[src/rtl/hazard_ctrl_unit_if.sv]
// Hazard controller bundle: pipeline register indices, write enables, redirect
// and data-memory handshake in; stall/flush/forward controls and counters out.
interface hazard_ctrl_unit_if #(
    parameter int CNT_W = 16
);
    logic [4:0]       RS1_D, RS2_D;
    logic [4:0]       RS1_E, RS2_E, RD_E;
    logic             REG_WRITE_EN_E;
    logic [1:0]       WB_SEL_E;
    logic [4:0]       RD_M, RD_W;
    logic             REG_WRITE_EN_M, REG_WRITE_EN_W;
    logic             PC_SEL;
    logic             MEM_REQ_M;
    logic             MEM_ACK;
    logic             STALL_F, STALL_D, STALL_E, STALL_M;
    logic             FLUSH_D, FLUSH_E;
    logic [1:0]       FWD_DATA1_E, FWD_DATA2_E;
    logic             MEM_ERR;
    logic [CNT_W-1:0] STALL_CNT, FLUSH_CNT;

    // Core side: drives pipeline state, consumes controls.
    modport master (
        output RS1_D, RS2_D, RS1_E, RS2_E, RD_E, REG_WRITE_EN_E, WB_SEL_E,
               RD_M, RD_W, REG_WRITE_EN_M, REG_WRITE_EN_W, PC_SEL, MEM_REQ_M, MEM_ACK,
        input  STALL_F, STALL_D, STALL_E, STALL_M, FLUSH_D, FLUSH_E,
               FWD_DATA1_E, FWD_DATA2_E, MEM_ERR, STALL_CNT, FLUSH_CNT
    );

    // Hazard unit side.
    modport slave (
        input  RS1_D, RS2_D, RS1_E, RS2_E, RD_E, REG_WRITE_EN_E, WB_SEL_E,
               RD_M, RD_W, REG_WRITE_EN_M, REG_WRITE_EN_W, PC_SEL, MEM_REQ_M, MEM_ACK,
        output STALL_F, STALL_D, STALL_E, STALL_M, FLUSH_D, FLUSH_E,
               FWD_DATA1_E, FWD_DATA2_E, MEM_ERR, STALL_CNT, FLUSH_CNT
    );
endinterface

[src/rtl/hazard_ctrl_unit.sv]
// Pipeline hazard controller for the five-stage RV32 core.
// Produces stall/flush/forward controls, tracks data-memory waits with a
// timeout that halts the core, and keeps saturating stall/flush counters.
// Optional feature macro: HAZARD_FWD_EN (operand forwarding; only load-use
// stalls). Undefined: no forwarding, any RAW dependency in ID stalls.
module hazard_ctrl_unit #(
    parameter int MEM_TIMEOUT = 16,
    parameter int CNT_W       = 16
) (
    input  logic               CLK,
    input  logic               RST,
    hazard_ctrl_unit_if.slave  hz
);

    typedef enum logic [1:0] {RUN, MEM_WAIT, HALT} state_t;

    localparam logic [7:0] TIMEOUT_W = 8'(MEM_TIMEOUT);

    state_t           state, state_nxt;
    logic [7:0]       wait_cnt, wait_cnt_nxt;
    logic             mem_err, mem_err_nxt;
    logic [CNT_W-1:0] stall_cnt, flush_cnt;
    logic             stall_all, stall_fd, flush_d, flush_e;
    logic             hazard_d;
    logic [1:0]       fwd1, fwd2;
    logic             stall_f_out, flush_d_out;

    // A producer only matters if it writes a nonzero rd; x0 never matches.
    function automatic logic reg_match(input logic we, input logic [4:0] rd,
                                       input logic [4:0] rs);
        return we && (rd != 5'd0) && (rd == rs);
    endfunction

    // Counter increment that sticks at all-ones.
    function automatic logic [CNT_W-1:0] sat_inc(input logic [CNT_W-1:0] v,
                                                 input logic en);
        if (en && (v != {CNT_W{1'b1}}))
            return v + {{(CNT_W-1){1'b0}}, 1'b1};
        return v;
    endfunction

`ifdef HAZARD_FWD_EN
    // ID dependency on a load in EX is the only case forwarding cannot cover.
    assign hazard_d = (hz.WB_SEL_E == 2'b01) &&
                      (reg_match(hz.REG_WRITE_EN_E, hz.RD_E, hz.RS1_D) ||
                       reg_match(hz.REG_WRITE_EN_E, hz.RD_E, hz.RS2_D));

    // Operand source select: the younger MEM result wins over WB.
    always_comb begin
        fwd1 = 2'b00;
        fwd2 = 2'b00;
        if (reg_match(hz.REG_WRITE_EN_M, hz.RD_M, hz.RS1_E))      fwd1 = 2'b10;
        else if (reg_match(hz.REG_WRITE_EN_W, hz.RD_W, hz.RS1_E)) fwd1 = 2'b01;
        if (reg_match(hz.REG_WRITE_EN_M, hz.RD_M, hz.RS2_E))      fwd2 = 2'b10;
        else if (reg_match(hz.REG_WRITE_EN_W, hz.RD_W, hz.RS2_E)) fwd2 = 2'b01;
    end
`else
    // Without forwarding, ID waits until no in-flight producer targets its sources.
    assign hazard_d = reg_match(hz.REG_WRITE_EN_E, hz.RD_E, hz.RS1_D) ||
                      reg_match(hz.REG_WRITE_EN_E, hz.RD_E, hz.RS2_D) ||
                      reg_match(hz.REG_WRITE_EN_M, hz.RD_M, hz.RS1_D) ||
                      reg_match(hz.REG_WRITE_EN_M, hz.RD_M, hz.RS2_D) ||
                      reg_match(hz.REG_WRITE_EN_W, hz.RD_W, hz.RS1_D) ||
                      reg_match(hz.REG_WRITE_EN_W, hz.RD_W, hz.RS2_D);
    assign fwd1 = 2'b00;
    assign fwd2 = 2'b00;
`endif

    // Next state and raw stall/flush decisions: memory wait > redirect > data hazard.
    always_comb begin
        state_nxt    = state;
        wait_cnt_nxt = wait_cnt;
        mem_err_nxt  = mem_err;
        stall_all    = 1'b0;
        stall_fd     = 1'b0;
        flush_d      = 1'b0;
        flush_e      = 1'b0;
        case (state)
            RUN: begin
                if (hz.MEM_REQ_M && !hz.MEM_ACK) begin
                    stall_all    = 1'b1;
                    state_nxt    = MEM_WAIT;
                    wait_cnt_nxt = 8'd1;
                end else if (hz.PC_SEL) begin
                    flush_d = 1'b1;
                    flush_e = 1'b1;
                end else if (hazard_d) begin
                    stall_fd = 1'b1;
                    flush_e  = 1'b1;
                end
            end
            MEM_WAIT: begin
                // EX is frozen here, so redirect/load-use are re-evaluated after exit.
                if (hz.MEM_ACK) begin
                    state_nxt = RUN;
                end else begin
                    stall_all = 1'b1;
                    if (wait_cnt >= TIMEOUT_W) begin
                        state_nxt   = HALT;
                        mem_err_nxt = 1'b1;
                    end else begin
                        wait_cnt_nxt = wait_cnt + 8'd1;
                    end
                end
            end
            HALT: begin
                stall_all = 1'b1;
            end
            default: begin
                state_nxt = RUN;
            end
        endcase
    end

    // Reset masks every control output in the same cycle.
    assign stall_f_out    = !RST && (stall_all || stall_fd);
    assign flush_d_out    = !RST && flush_d;
    assign hz.STALL_F     = stall_f_out;
    assign hz.STALL_D     = stall_f_out;
    assign hz.STALL_E     = !RST && stall_all;
    assign hz.STALL_M     = !RST && stall_all;
    assign hz.FLUSH_D     = flush_d_out;
    assign hz.FLUSH_E     = !RST && flush_e;
    assign hz.FWD_DATA1_E = RST ? 2'b00 : fwd1;
    assign hz.FWD_DATA2_E = RST ? 2'b00 : fwd2;
    assign hz.MEM_ERR     = mem_err;
    assign hz.STALL_CNT   = stall_cnt;
    assign hz.FLUSH_CNT   = flush_cnt;

    // State register, wait counter, sticky error and saturating event counters.
    always_ff @(posedge CLK) begin
        if (RST) begin
            state     <= RUN;
            wait_cnt  <= 8'd0;
            mem_err   <= 1'b0;
            stall_cnt <= '0;
            flush_cnt <= '0;
        end else begin
            state     <= state_nxt;
            wait_cnt  <= wait_cnt_nxt;
            mem_err   <= mem_err_nxt;
            stall_cnt <= sat_inc(stall_cnt, stall_f_out);
            flush_cnt <= sat_inc(flush_cnt, flush_d_out);
        end
    end

endmodule

[src/flat_wrapper.sv]
// flat-port wrapper written by rule: the top's interface ports become plain ports
module hazard_ctrl_unit_flat 
#(
    parameter int MEM_TIMEOUT = 16,
    parameter int CNT_W       = 16
)
  (CLK, RST, hz_RS1_D, hz_RS2_D, hz_RS1_E, hz_RS2_E, hz_RD_E, hz_REG_WRITE_EN_E, hz_WB_SEL_E, hz_RD_M, hz_RD_W, hz_REG_WRITE_EN_M, hz_REG_WRITE_EN_W, hz_PC_SEL, hz_MEM_REQ_M, hz_MEM_ACK, hz_STALL_F, hz_STALL_D, hz_STALL_E, hz_STALL_M, hz_FLUSH_D, hz_FLUSH_E, hz_FWD_DATA1_E, hz_FWD_DATA2_E, hz_MEM_ERR, hz_STALL_CNT, hz_FLUSH_CNT);
  hazard_ctrl_unit_if #(.CNT_W(CNT_W)) hz_i ();
  input  logic CLK;
  input  logic RST;
  input wire logic [$bits(hz_i.RS1_D)-1:0] hz_RS1_D;
  input wire logic [$bits(hz_i.RS2_D)-1:0] hz_RS2_D;
  input wire logic [$bits(hz_i.RS1_E)-1:0] hz_RS1_E;
  input wire logic [$bits(hz_i.RS2_E)-1:0] hz_RS2_E;
  input wire logic [$bits(hz_i.RD_E)-1:0] hz_RD_E;
  input wire logic [$bits(hz_i.REG_WRITE_EN_E)-1:0] hz_REG_WRITE_EN_E;
  input wire logic [$bits(hz_i.WB_SEL_E)-1:0] hz_WB_SEL_E;
  input wire logic [$bits(hz_i.RD_M)-1:0] hz_RD_M;
  input wire logic [$bits(hz_i.RD_W)-1:0] hz_RD_W;
  input wire logic [$bits(hz_i.REG_WRITE_EN_M)-1:0] hz_REG_WRITE_EN_M;
  input wire logic [$bits(hz_i.REG_WRITE_EN_W)-1:0] hz_REG_WRITE_EN_W;
  input wire logic [$bits(hz_i.PC_SEL)-1:0] hz_PC_SEL;
  input wire logic [$bits(hz_i.MEM_REQ_M)-1:0] hz_MEM_REQ_M;
  input wire logic [$bits(hz_i.MEM_ACK)-1:0] hz_MEM_ACK;
  output wire logic [$bits(hz_i.STALL_F)-1:0] hz_STALL_F;
  output wire logic [$bits(hz_i.STALL_D)-1:0] hz_STALL_D;
  output wire logic [$bits(hz_i.STALL_E)-1:0] hz_STALL_E;
  output wire logic [$bits(hz_i.STALL_M)-1:0] hz_STALL_M;
  output wire logic [$bits(hz_i.FLUSH_D)-1:0] hz_FLUSH_D;
  output wire logic [$bits(hz_i.FLUSH_E)-1:0] hz_FLUSH_E;
  output wire logic [$bits(hz_i.FWD_DATA1_E)-1:0] hz_FWD_DATA1_E;
  output wire logic [$bits(hz_i.FWD_DATA2_E)-1:0] hz_FWD_DATA2_E;
  output wire logic [$bits(hz_i.MEM_ERR)-1:0] hz_MEM_ERR;
  output wire logic [$bits(hz_i.STALL_CNT)-1:0] hz_STALL_CNT;
  output wire logic [$bits(hz_i.FLUSH_CNT)-1:0] hz_FLUSH_CNT;
  assign hz_i.RS1_D = hz_RS1_D;
  assign hz_i.RS2_D = hz_RS2_D;
  assign hz_i.RS1_E = hz_RS1_E;
  assign hz_i.RS2_E = hz_RS2_E;
  assign hz_i.RD_E = hz_RD_E;
  assign hz_i.REG_WRITE_EN_E = hz_REG_WRITE_EN_E;
  assign hz_i.WB_SEL_E = hz_WB_SEL_E;
  assign hz_i.RD_M = hz_RD_M;
  assign hz_i.RD_W = hz_RD_W;
  assign hz_i.REG_WRITE_EN_M = hz_REG_WRITE_EN_M;
  assign hz_i.REG_WRITE_EN_W = hz_REG_WRITE_EN_W;
  assign hz_i.PC_SEL = hz_PC_SEL;
  assign hz_i.MEM_REQ_M = hz_MEM_REQ_M;
  assign hz_i.MEM_ACK = hz_MEM_ACK;
  assign hz_STALL_F = hz_i.STALL_F;
  assign hz_STALL_D = hz_i.STALL_D;
  assign hz_STALL_E = hz_i.STALL_E;
  assign hz_STALL_M = hz_i.STALL_M;
  assign hz_FLUSH_D = hz_i.FLUSH_D;
  assign hz_FLUSH_E = hz_i.FLUSH_E;
  assign hz_FWD_DATA1_E = hz_i.FWD_DATA1_E;
  assign hz_FWD_DATA2_E = hz_i.FWD_DATA2_E;
  assign hz_MEM_ERR = hz_i.MEM_ERR;
  assign hz_STALL_CNT = hz_i.STALL_CNT;
  assign hz_FLUSH_CNT = hz_i.FLUSH_CNT;
  hazard_ctrl_unit #(.MEM_TIMEOUT(MEM_TIMEOUT), .CNT_W(CNT_W)) u_core (.CLK(CLK), .RST(RST), .hz(hz_i));
endmodule
[config.mk]
export PLATFORM = asap7
export DESIGN_NAME = hazard_ctrl_unit_flat
export DESIGN_NICKNAME = d
export VERILOG_FILES = /design/src/rtl/hazard_ctrl_unit_if.sv /design/src/rtl/hazard_ctrl_unit.sv /design/src/flat_wrapper.sv
export SDC_FILE = /design/constraint.sdc
export NUM_CORES = 1
export LEC_CHECK = 0
export ABC_AREA = 0
export BUFFER_PORTS_ARGS = -buffer_cell BUFx4_ASAP7_75t_R
export CAP_MARGIN = 30
export CORE_MARGIN = 1
export CORE_UTILIZATION = 40
export CORNER = TC
export DETAILED_ROUTE_END_ITERATION = 12
export PLACE_DENSITY = 0.65
export SYNTH_ARGS = -nofsm -noshare
export SYNTH_HDL_FRONTEND = slang
export SYNTH_SLANG_ARGS = --single-unit
export TNS_END_PERCENT = 20
[constraint.sdc]
# times in ps, capacitances in fF
create_clock -name CLK -period 470 [get_ports CLK]
set_input_delay 47 -clock CLK [delete_from_list [all_inputs] [get_ports CLK]]
set_output_delay 47 -clock CLK [all_outputs]
set_load 2 [all_outputs]
==> results of run 1 <==
## kinds of logic (layout without fill, tap and decap cells)
family	Yosys count	in the layout	share of synthesized area
buffers and inverters	55	123	0.0748
AND/OR/NAND/NOR	107	107	0.283
XOR/XNOR	36	36	0.151
AO/OA/AOI/OAI	56	56	0.163
other	1	4	0.00114
flip-flops	43	43	0.327
## final cells by class
class                           count  area, sq um
Tie cell                            4        0.175
Clock inverter                      1       0.0729
Sequential cell                    43         12.5
Timing Repair Buffer               72         7.33
Clock buffer                        6        0.437
Multi-Input combinational cell    199         22.9
Tap cell                           70         2.04
Fill cell                         517         44.4
Inverter                           44         1.98
## stage by stage
step,power [W],cell area (sq um)
3_3_place_gp,0.000154,47.0
3_5_place_dp,0.000154,47.0
2_1_floorplan,0.000141,38.5
4_1_cts,0.000198,47.5
5_1_grt,0.000203,47.5
6_report,0.000197,47.5
## path summary, 6_finish.rpt
kind                           from                       to  slack [ps]  depth (start not counted)
min                             RST        u_core.hz.MEM_ERR          17                          2
max                 u_core.state[0]               hz_STALL_F         107                          6
min reg2reg       u_core.hz.MEM_ERR        u_core.hz.MEM_ERR          54                          1
max reg2reg  u_core.hz.FLUSH_CNT[9]  u_core.hz.FLUSH_CNT[13]         131                          7
## routing by layer
layer | routed length, microns | track usage | share of wire | vias to the layer above
M7 | 0 | 0 | 0 | -
M6 | 0 | 0 | 0 | 0
M5 | 32 | 0.0238 | 0.045 | 0
M4 | 65 | 0.0288 | 0.090 | 38
M3 | 326 | 0.124 | 0.45 | 123
M2 | 294 | 0.141 | 0.41 | 1425
M1 | - | - | - | 1152
## power by group through the flow
stage,sequential (W),clock (W),combinational (W)
CTS,0.000110,0.0000489,0.0000398
finish,0.000110,0.0000476,0.0000396
global placement,0.000115,0,0.0000395
global route,0.000110,0.0000517,0.0000413
floorplan,0.000115,0,0.0000262
detailed placement,0.000115,0,0.0000398
## critical path: stages, from the launching register on
cell and delay, ps:
DFFHQNx1 70, INVx1 24, OR5x1 46, AO31x2 27, AND2x4 29, INVx3 27, BUFx4 35
## layout by cell type, fill, tap and decap left out, types with 4 or more instances in the layout
cell and instances:
BUFx2 6, NAND2x1 14, AND2x2 10, TIELOx1 4, OA211x2 10, OR3x1 10
AOI21x1 6, OR5x1 12, BUFx4 71, OAI21x1 8, OR4x1 12, NOR2x1 10
AND3x1 17, XOR2x2 32, AO21x1 18, DFFHQNx1 43, OR2x2 6, INVx1 41
OA21x2 9
## sequential cells by signal (all words and copies together), names as in the netlist
register	count
u_core.wait_cnt	8
u_core.hz.FLUSH_CNT	16
u_core.state	2
u_core.hz.STALL_CNT	16
u_core.hz.MEM_ERR	1
==> impl_results.md, run 1 <==
* Outcome: finished clean
* Slew @ Worst Pin at 67.0 ps
* Synthesized area per cell at 0.129 sq um
* Top-area cell type share of the netlist area at 0.327
* Post-route insts no fill at 439
* Clock power share at 0.242
* Max Clock Skew at 5.64 ps
* Clock Path Buffers at 2
* Setup_tns at 0 ps
* Max-Cap Viols at 0
* Fin Hold WS at 17.4 ps
* Largest net degree at the start of global routing at 28
* Count of final setup violators at 0
* Core area at 91.9 sq um
* TritonCTS clock tree: built
* Iter 0 DRT Violations at 44
* Final worst slack at 107 ps
* CTS Hold Buffers Added at 0
* CP Capture Type: output port
* # diodes at 0
* Period minus WS final at 363 ps
* Synth Warn # at 1
* Post-synthesis sequential area ratio at 0.327
* Sw Share at 0.261
* FFs w/ async S/R, synth at 0
* Critical Path Start Type: register
* Post-Place Cells at 432
* Slew Limit Fails at 0
* ANT nets after route at 0
* Sequential Power Share at 0.557
* Die height at 11.8 microns
* #FFs+latches synth at 43
* Comb pwr share at 0.201
* Endpoints failing hold at 0
* Post_cts resized at 0
* Cell-internal power at 0.000145 W
* Worst-path maximum fanout at 15
* RSZ-0062 raised after global routing: false
* Total gr overflow at 0
* WS Path Type: register to output port
* PD cells at 4140 nW/um^2
* Hold Crit Class: primary input to register
* Max H-tree Level at 2
* Post-Synthesis Cells at 298
* Area grow syn2layout at 23.8%
* Share of cells above drive strength 1 at 0.439
* Synth top area cells: DFFHQNx1, XOR2x2, INVx1
* Routed vias/inst at 6.24
* Commonest cells post-synth: DFFHQNx1, INVx1, XOR2x2
* Synth area leader: DFFHQNx1
* CTS buffer count at 5
* Synth Cell Area at 38.4 sq um
* Leak Pwr at 45.7 nW
* Slew HR at 0.791
* Clock Latency Late Sink at 54 ps
* First-pass GRT wire length at 1.18 mm
* Die width at 11.8 microns
* Main synth FF type: DFFHQNx1
* GPL Wtd Cong at 0.513
* Starting Density at 0.418
* DR pass1 iterations at 2
* FP Rows at 35
* Worst Path Required at 423 ps
* Vias after detailed routing at 2,738
* Top-count cell post-synth: DFFHQNx1
* Total track usage at 0.0646
* Clk sinks at 43
* Reg clk slew, reported paths at 39 ps
* Hpwl dp at 602 microns
* CP arrival at 316 ps
* DRC at 0
* Sw Pwr at 0.0000514 W
* Io pins at 88
* Final Util at 0.517
* Post-CTS setup buffers at 0
* Final Net Count at 414
* Final period utilization at 0.772
* Die area at 139 sq um
* Post-DR wirelength/cell at 1.64 microns
* Post-Route WL at 719 microns
* Max IR drop VDD at 0.00124 V
* Synth cell types at 38
* FMAX at 2.76 GHz
* Placement Setup Slack at 127 ps
* Port bufs at 71
* Vias in the first global route at 2,629
* Cell at the root of the clock tree: BUFx2
No activity file was read; power rests on OpenSTA's default activity.
==> inputs of run 2 (changes only) <==
--- a/config.mk
+++ b/config.mk
@@ -5,14 +5,13 @@
 export SDC_FILE = /design/constraint.sdc
 export NUM_CORES = 1
 export LEC_CHECK = 0
-export ABC_AREA = 0
+export ABC_AREA = 1
 export BUFFER_PORTS_ARGS = -buffer_cell BUFx4_ASAP7_75t_R
 export CAP_MARGIN = 30
 export CORE_MARGIN = 1
 export CORE_UTILIZATION = 40
 export CORNER = TC
 export DETAILED_ROUTE_END_ITERATION = 12
-export PLACE_DENSITY = 0.65
 export SYNTH_ARGS = -nofsm -noshare
 export SYNTH_HDL_FRONTEND = slang
 export SYNTH_SLANG_ARGS = --single-unit
==> constraint.sdc (replaced) <==
# times in ps, capacitances in fF
create_clock -name CLK -period 340 [get_ports CLK]
set_input_delay 34 -clock CLK [delete_from_list [all_inputs] [get_ports CLK]]
set_output_delay 34 -clock CLK [all_outputs]
set_load 2 [all_outputs]
==> impl_results.md, run 2 <==
* Internal reg-to-reg setup slack at 18 ps (was 131 ps)
* Final period utilization at 0.948
* Max H-tree Level at 2 (unchanged)
* Synth Warn # at 1 (unchanged)
* Post-Place Cells at 503 (was 432)
* Fin Hold WS at 30.4 ps (was 17.4 ps)
* Total chip power at 0.000314 W (was 0.000197 W)
* FFs w/ async S/R, synth at 0 (unchanged)
* RSZ-0062 raised after global routing: false (unchanged)
* Most common cell after layout, fill and taps aside: BUFx4 (unchanged)
* Clock Latency Late Sink at 55 ps (was 54 ps)
* Sw Pwr at 0.0000832 W (was 0.0000514 W)
* Fillers at 634 (was 517)
* Die area at 160 sq um (was 139 sq um)
* RR Startpoint: u_core.hz.STALL_CNT[3] (was u_core.hz.FLUSH_CNT[9])
* Worst Reg2Reg Path Length in Cells at 11 (was 7)
* Max IR drop VDD at 0.00223 V (was 0.00124 V)
* Slew @ Worst Pin at 92.4 ps (was 67.0 ps)
* Core area at 111 sq um (was 91.9 sq um)
* Vias after detailed routing at 2,992 (was 2,738)
* Max Clock Skew at 5.48 ps (was 5.64 ps)
* Synth cell types at 33 (was 38)
* Routed vias/inst at 5.78 (was 6.24)
* Post-Synthesis Cells at 360 (was 298)
* Synth Cell Area at 45.3 sq um (was 38.4 sq um)
* Post-route insts no fill at 518 (was 439)
* Endpoints failing hold at 0 (unchanged)
* Post-DR wirelength/cell at 1.53 microns (was 1.64 microns)
* Die height at 12.6 microns (was 11.8 microns)
* M4 routed WL at 66 microns (was 65 microns)
* Clk sinks at 43 (unchanged)
* Sw Share at 0.265 (was 0.261)
* ANT nets after route at 0 (unchanged)
* Terminus of the critical flop-to-flop path: u_core.hz.STALL_CNT[0] (was u_core.hz.FLUSH_CNT[13])
* Port bufs at 71 (unchanged)
* TritonCTS clock tree: built (unchanged)
* DRC at 0 (unchanged)
* Number of stages on the worst hold path at 3 (was 2)
* Starting Density at 0.406 (was 0.418)
* Share of cells above drive strength 1 at 0.423 (was 0.439)
* Clock Path Buffers at 2 (unchanged)
* Cell at the root of the clock tree: BUFx2 (unchanged)
* WL M3 at 385 microns (was 326 microns)
* Hold Startpoint: RST (unchanged)
* CTS buffer count at 5 (unchanged)
* CP arrival at 362 ps (was 316 ps)
* # diodes at 0 (unchanged)
* Leak Pwr at 53.8 nW (was 45.7 nW)
* Main synth FF type: DFFHQNx1 (unchanged)
* Vias in the first global route at 3,019 (was 2,629)
* Hold EP: u_core.wait_cnt[0] (was u_core.hz.MEM_ERR)
* Worst Path Required at 379 ps (was 423 ps)
* Slew HR at 0.711 (was 0.791)
* Iter 0 DRT Violations at 34 (was 44)
* Top-area cell type share of the netlist area at 0.277 (was 0.327)
* Cell-internal power at 0.000231 W (was 0.000145 W)
* WS Path Type: register to register (was register to output port)
* Synthesized area per cell at 0.126 sq um (was 0.129 sq um)
* Total gr overflow at 0 (unchanged)
* Hold Crit Class: primary input to register (unchanged)
* #FFs+latches synth at 43 (unchanged)
* Worst-path maximum fanout at 14 (was 15)
* Top-count cell post-synth: INVx1 (was DFFHQNx1)
* Count of final setup violators at 0 (unchanged)
* Synth area leader: DFFHQNx1 (unchanged)
* Commonest cells post-synth: INVx1, DFFHQNx1, NAND2x1 (was DFFHQNx1, INVx1, XOR2x2)
* Most frequent cells in the layout: BUFx4, INVx1, DFFHQNx1 (was BUFx4, DFFHQNx1, INVx1)
* PD cells at 5620 nW/um^2 (was 4140 nW/um^2)
* FP Rows at 39 (was 35)
* Post-Route WL at 790 microns (was 719 microns)
* Area grow syn2layout at 23.3% (was 23.8%)
* Outcome: finished clean (unchanged)
* GPL Wtd Cong at 0.534 (was 0.513)
* Post-synthesis sequential area ratio at 0.277 (was 0.327)
* Max-Cap Viols at 0 (unchanged)
* WL M2 at 310 microns (was 294 microns)
* Critical Path Start Type: register (unchanged)
* Synth top area cells: DFFHQNx1, XNOR2x2, NAND2x1 (was DFFHQNx1, XOR2x2, INVx1)
* FMAX at 3.10 GHz
* Final Net Count at 486 (was 414)
* Comb pwr share at 0.224 (was 0.201)
* Hpwl dp at 640 microns (was 602 microns)
* First-pass GRT wire length at 1.32 mm (was 1.18 mm)
* Sequential Power Share at 0.482 (was 0.557)
* CP Capture Type: register (was output port)
* Largest net degree at the start of global routing at 22 (was 28)
* Period minus WS final at 322 ps
* Final worst slack at 17.5 ps (was 107 ps)
* Slew Limit Fails at 0 (unchanged)
* Io pins at 88 (unchanged)
* Placement Setup Slack at 8.41 ps (was 127 ps)
* Die width at 12.6 microns (was 11.8 microns)
* Total track usage at 0.0618 (was 0.0646)
* Clock power share at 0.294 (was 0.242)
* DR pass1 iterations at 2 (unchanged)
* Reg clk slew, reported paths at 40 ps (was 39 ps)
-- run 2: changes by cell type in the layout (fill, tap and decap cells not counted), sizes merged, moves of 5 or more --
| cell | delta |
|---|---|
| XNOR2 | +23 |
| OAI21 | +15 |
| NOR3 | +5 |
| AO21 | -8 |
| INV | +11 |
| OA211 | -8 |
| AOI21 | +17 |
| OR4 | -12 |
| NOR2 | +18 |
| XOR2 | -16 |
| BUF | +13 |
| NAND2 | +34 |
| OR5 | -12 |
-- run 2: critical path: stages (launching register included) --
cell and delay, ps:
DFFHQNx1 79, NOR2x2 23, NAND2x2 21, NOR3x2 22, NAND3x2 25, NOR2x2 19, NAND2x2 22, NOR2x2 14
AOI21x1 15, BUFx10 32, NAND2x1 14, AOI21x1 13
-- run 2: area by class of cell --
cell class              instances  area, sq um  share of cell area
inverters                      56         2.70              0.0483
well taps                      78         2.27              0.0407
repair buffers                 85         8.59               0.154
multi-input cells             246         28.8               0.515
flip-flops and latches         43         12.5               0.225
clock buffers                   6        0.802              0.0144
tie cells                       4        0.175             0.00313
-- run 2: cells by family (layout without fill, tap and decap cells) --
kind of cell | after synthesis | after routing | share of synthesized area
compound gates | 72 | 72 | 0.179
xor+xnor | 43 | 43 | 0.152
buf+inv | 70 | 147 | 0.0873
flops | 43 | 43 | 0.277
other cells | 1 | 4 | 0.000966
simple gates | 131 | 131 | 0.303
-- run 2: metal layers --
layer / global-route usage / vias up / share of wire
M3: 0.126 / 127 / 0.49
M2: 0.129 / 1539 / 0.39
M4: 0.0303 / 40 / 0.084
M1: - / 1286 / -
M6: 0 / 0 / 0
M7: 0 / - / 0
M5: 0.0163 / 0 / 0.034
-- run 2: worst max-delay path by stage --
stage,startpoint,to,depth (start not counted)
finish,u_core.hz.STALL_CNT[3],u_core.hz.STALL_CNT[0],11
floorplan,u_core.hz.STALL_CNT[0],u_core.hz.STALL_CNT[10],11
detailed placement,u_core.hz.FLUSH_CNT[1],u_core.hz.FLUSH_CNT[10],8
global route,u_core.hz.STALL_CNT[1],u_core.hz.STALL_CNT[0],11
global placement,u_core.hz.FLUSH_CNT[1],u_core.hz.FLUSH_CNT[10],8
CTS,u_core.state[0],hz_STALL_D,7
-- run 2: power groups by stage --
stage	sequential (W)	clock [W]	combinational, W
CTS	0.000152	0.0000942	0.0000680
global placement	0.000159	0	0.0000676
global route	0.000151	0.0000984	0.0000738
detailed placement	0.000159	0	0.0000679
finish	0.000151	0.0000921	0.0000704
floorplan	0.000159	0	0.0000486
-- run 2: repair_timing --
item,in CTS,in global routing
setup endpoints to repair,0,20
setup buffers,0,9
hold buffers,0,0
resized for setup,0,4
-- run 2: stage by stage --
step	cell area, sq um	setup TNS, ps	utilization
CTS	55.0	0	0.493
global route	55.8	0	0.501
finish	55.8	0	0.501
detailed placement	54.2	0	0.486
floorplan	45.4	-39.4	-
global placement	54.2	0	0.486
==> inputs of run 3 (changes only) <==
--- a/config.mk
+++ b/config.mk
@@ -12,6 +12,7 @@
 export CORE_UTILIZATION = 40
 export CORNER = TC
 export DETAILED_ROUTE_END_ITERATION = 12
+export REMOVE_ABC_BUFFERS = 1
 export SYNTH_ARGS = -nofsm -noshare
 export SYNTH_HDL_FRONTEND = slang
 export SYNTH_SLANG_ARGS = --single-unit
==> impl_results.md, run 3 (synthesis results as in run 2) <==
* Outcome: finished clean (unchanged)
* Hpwl dp at 653 microns (was 640 microns)
* Area grow syn2layout at 22.5% (was 23.3%)
* Final worst slack at 16.2 ps (was 17.5 ps)
* Reg clk slew, reported paths at 46 ps (was 40 ps)
* Period minus WS final at 324 ps (was 322 ps)
* Port bufs at 71 (unchanged)
* Max H-tree Level at 2 (unchanged)
* Starting Density at 0.406 (unchanged)
* Max IR drop VDD at 0.00218 V (was 0.00223 V)
* GPL Wtd Cong at 0.520 (was 0.534)
* Worst Path Required at 384 ps (was 379 ps)
* Fillers at 608 (was 634)
* Count of final setup violators at 0 (unchanged)
* Critical Path Start Type: register (unchanged)
* Vias in the first global route at 2,932 (was 3,019)
* Routed vias/inst at 5.70 (was 5.78)
* Slew HR at 0.739 (was 0.711)
* Leak Pwr at 53.0 nW (was 53.8 nW)
* Max-Cap Viols at 0 (unchanged)
* Largest net degree at the start of global routing at 21 (was 22)
* CP arrival at 368 ps (was 362 ps)
* CP Cell Sequence: NOR2x1, AND3x2, AND4x1, NAND2x1, NAND2x2, NOR3x1, NAND2x1, INVx1, NOR2x1 (was NOR2x2, NAND2x2, NOR3x2, NAND3x2, NOR2x2, NAND2x2, NOR2x2, AOI21x1, BUFx10, NAND2x1, AOI21x1)
* Clock Path Buffers at 2 (unchanged)
* FMAX at 3.09 GHz (was 3.10 GHz)
* Hold Crit Class: primary input to register (unchanged)
* ANT nets after route at 0 (unchanged)
* Die height at 12.6 microns (unchanged)
* PD cells at 5510 nW/um^2 (was 5620 nW/um^2)
* FP Rows at 39 (unchanged)
* DR pass1 iterations at 2 (unchanged)
* Worst Reg2Reg Path Length in Cells at 9 (was 11)
* Max Clock Skew at 6.02 ps (was 5.48 ps)
* Number of stages on the worst hold path at 4 (was 3)
* Fin Hold WS at 15.2 ps (was 30.4 ps)
* Critical-path top delay cell: DFFHQNx1 (unchanged)
* Worst path bufs/invs at 1 (unchanged)
* Post-DR wirelength/cell at 1.54 microns (was 1.53 microns)
* Vias after detailed routing at 2,943 (was 2,992)
* Cell at the root of the clock tree: BUFx2 (unchanged)
* Io pins at 88 (unchanged)
* CP top delay family: simple AND/OR/NAND/NOR gates (unchanged)
* DRC at 0 (unchanged)
* Iter 0 DRT Violations at 49 (was 34)
* Most common cell after layout, fill and taps aside: BUFx4 (unchanged)
* Clock Latency Late Sink at 56 ps (was 55 ps)
* CP Capture Type: register (unchanged)
* Critical path depth in cells at 9 (was 11)
* Die width at 12.6 microns (unchanged)
* Placement Setup Slack at 9.91 ps (was 8.41 ps)
* Register area at 12.6 sq um (was 12.5 sq um)
* Die area at 160 sq um (unchanged)
* TritonCTS clock tree: built (unchanged)
* Total chip power at 0.000306 W (was 0.000314 W)
* Worst-path maximum fanout at 6 (was 14)
* Most frequent cells in the layout: BUFx4, INVx1, DFFHQNx1 (unchanged)
* Total track usage at 0.0626 (was 0.0618)
* Post-Route WL at 794 microns (was 790 microns)
* CTS buffer count at 5 (unchanged)
* # diodes at 0 (unchanged)
* Endpoints failing hold at 0 (unchanged)
* Final Net Count at 482 (was 486)
* Slew Limit Fails at 0 (unchanged)
* Multi-input gate area at 28.8 sq um (about the same)
* Final period utilization at 0.952 (was 0.948)
* Worst stage delay on the critical path at 71 ps (was 79 ps)
* Internal reg-to-reg setup slack at 16 ps (was 18 ps)
* First-pass GRT wire length at 1.35 mm (was 1.32 mm)
* Core area at 111 sq um (unchanged)
* Slew @ Worst Pin at 83.6 ps (was 92.4 ps)
* Total gr overflow at 0 (unchanged)
* WS Path Type: register to register (unchanged)
* Share of cells above drive strength 1 at 0.427 (was 0.423)
* Clk sinks at 43 (unchanged)
[run 3: worst paths after layout]
path	start	end
hold / removal	RST	u_core.hz.STALL_CNT[14]
hold reg to reg	u_core.hz.FLUSH_CNT[14]	u_core.hz.FLUSH_CNT[14]
setup / recovery	u_core.hz.FLUSH_CNT[0]	u_core.hz.FLUSH_CNT[13]
setup reg to reg	u_core.hz.FLUSH_CNT[0]	u_core.hz.FLUSH_CNT[13]
[run 3: cell type report]
cell class	instances	area share
Tap cell	78	0.0410
Clock inverter	2	0.00315
Sequential cell	43	0.226
Tie cell	4	0.00315
Clock buffer	6	0.0103
Timing Repair Buffer	81	0.149
Multi-Input combinational cell	246	0.519
Inverter	56	0.0486
[run 3: report_power, final]
group          switching (W)   total, W  internal, W  leakage (nW)
clock network      0.0000545  0.0000851    0.0000306         0.853
logic              0.0000335  0.0000692    0.0000357          42.7
registers         0.00000152   0.000151     0.000150          9.48
[run 3: through the flow]
step | cells | cell area (sq um) | TNS (ps) | utilization
6_report | 516 | 55.5 | 0 | 0.498
5_1_grt | 516 | 55.5 | -0.206 | 0.498
4_1_cts | 513 | 55.1 | 0 | 0.495
3_5_place_dp | 504 | 54.2 | 0 | 0.487
3_3_place_gp | 504 | 54.2 | 0 | 0.487
2_1_floorplan | 349 | 44.1 | -1132 | -
[run 3: worst min-delay path, cell delays in order]
cell	delay, ps
BUFx4	22
INVx1	16
OAI21x1	10
AOI21x1	8
[run 3: routing by layer]
| layer | global-route usage | up-vias | wire length [microns] |
|---|---|---|---|
| M7 | 0 | - | 0 |
| M6 | 0 | 0 | 0 |
| M5 | 0.0120 | 0 | 17 |
| M4 | 0.0276 | 38 | 56 |
| M3 | 0.129 | 113 | 393 |
| M2 | 0.136 | 1512 | 326 |
| M1 | - | 1280 | - |
[run 3: repair_timing]
item / in CTS / in global routing
setup buffers: 1 / 3
setup endpoints to repair: 4 / 17
hold buffers: 0 / 0
gates resized for setup: 2 / 4
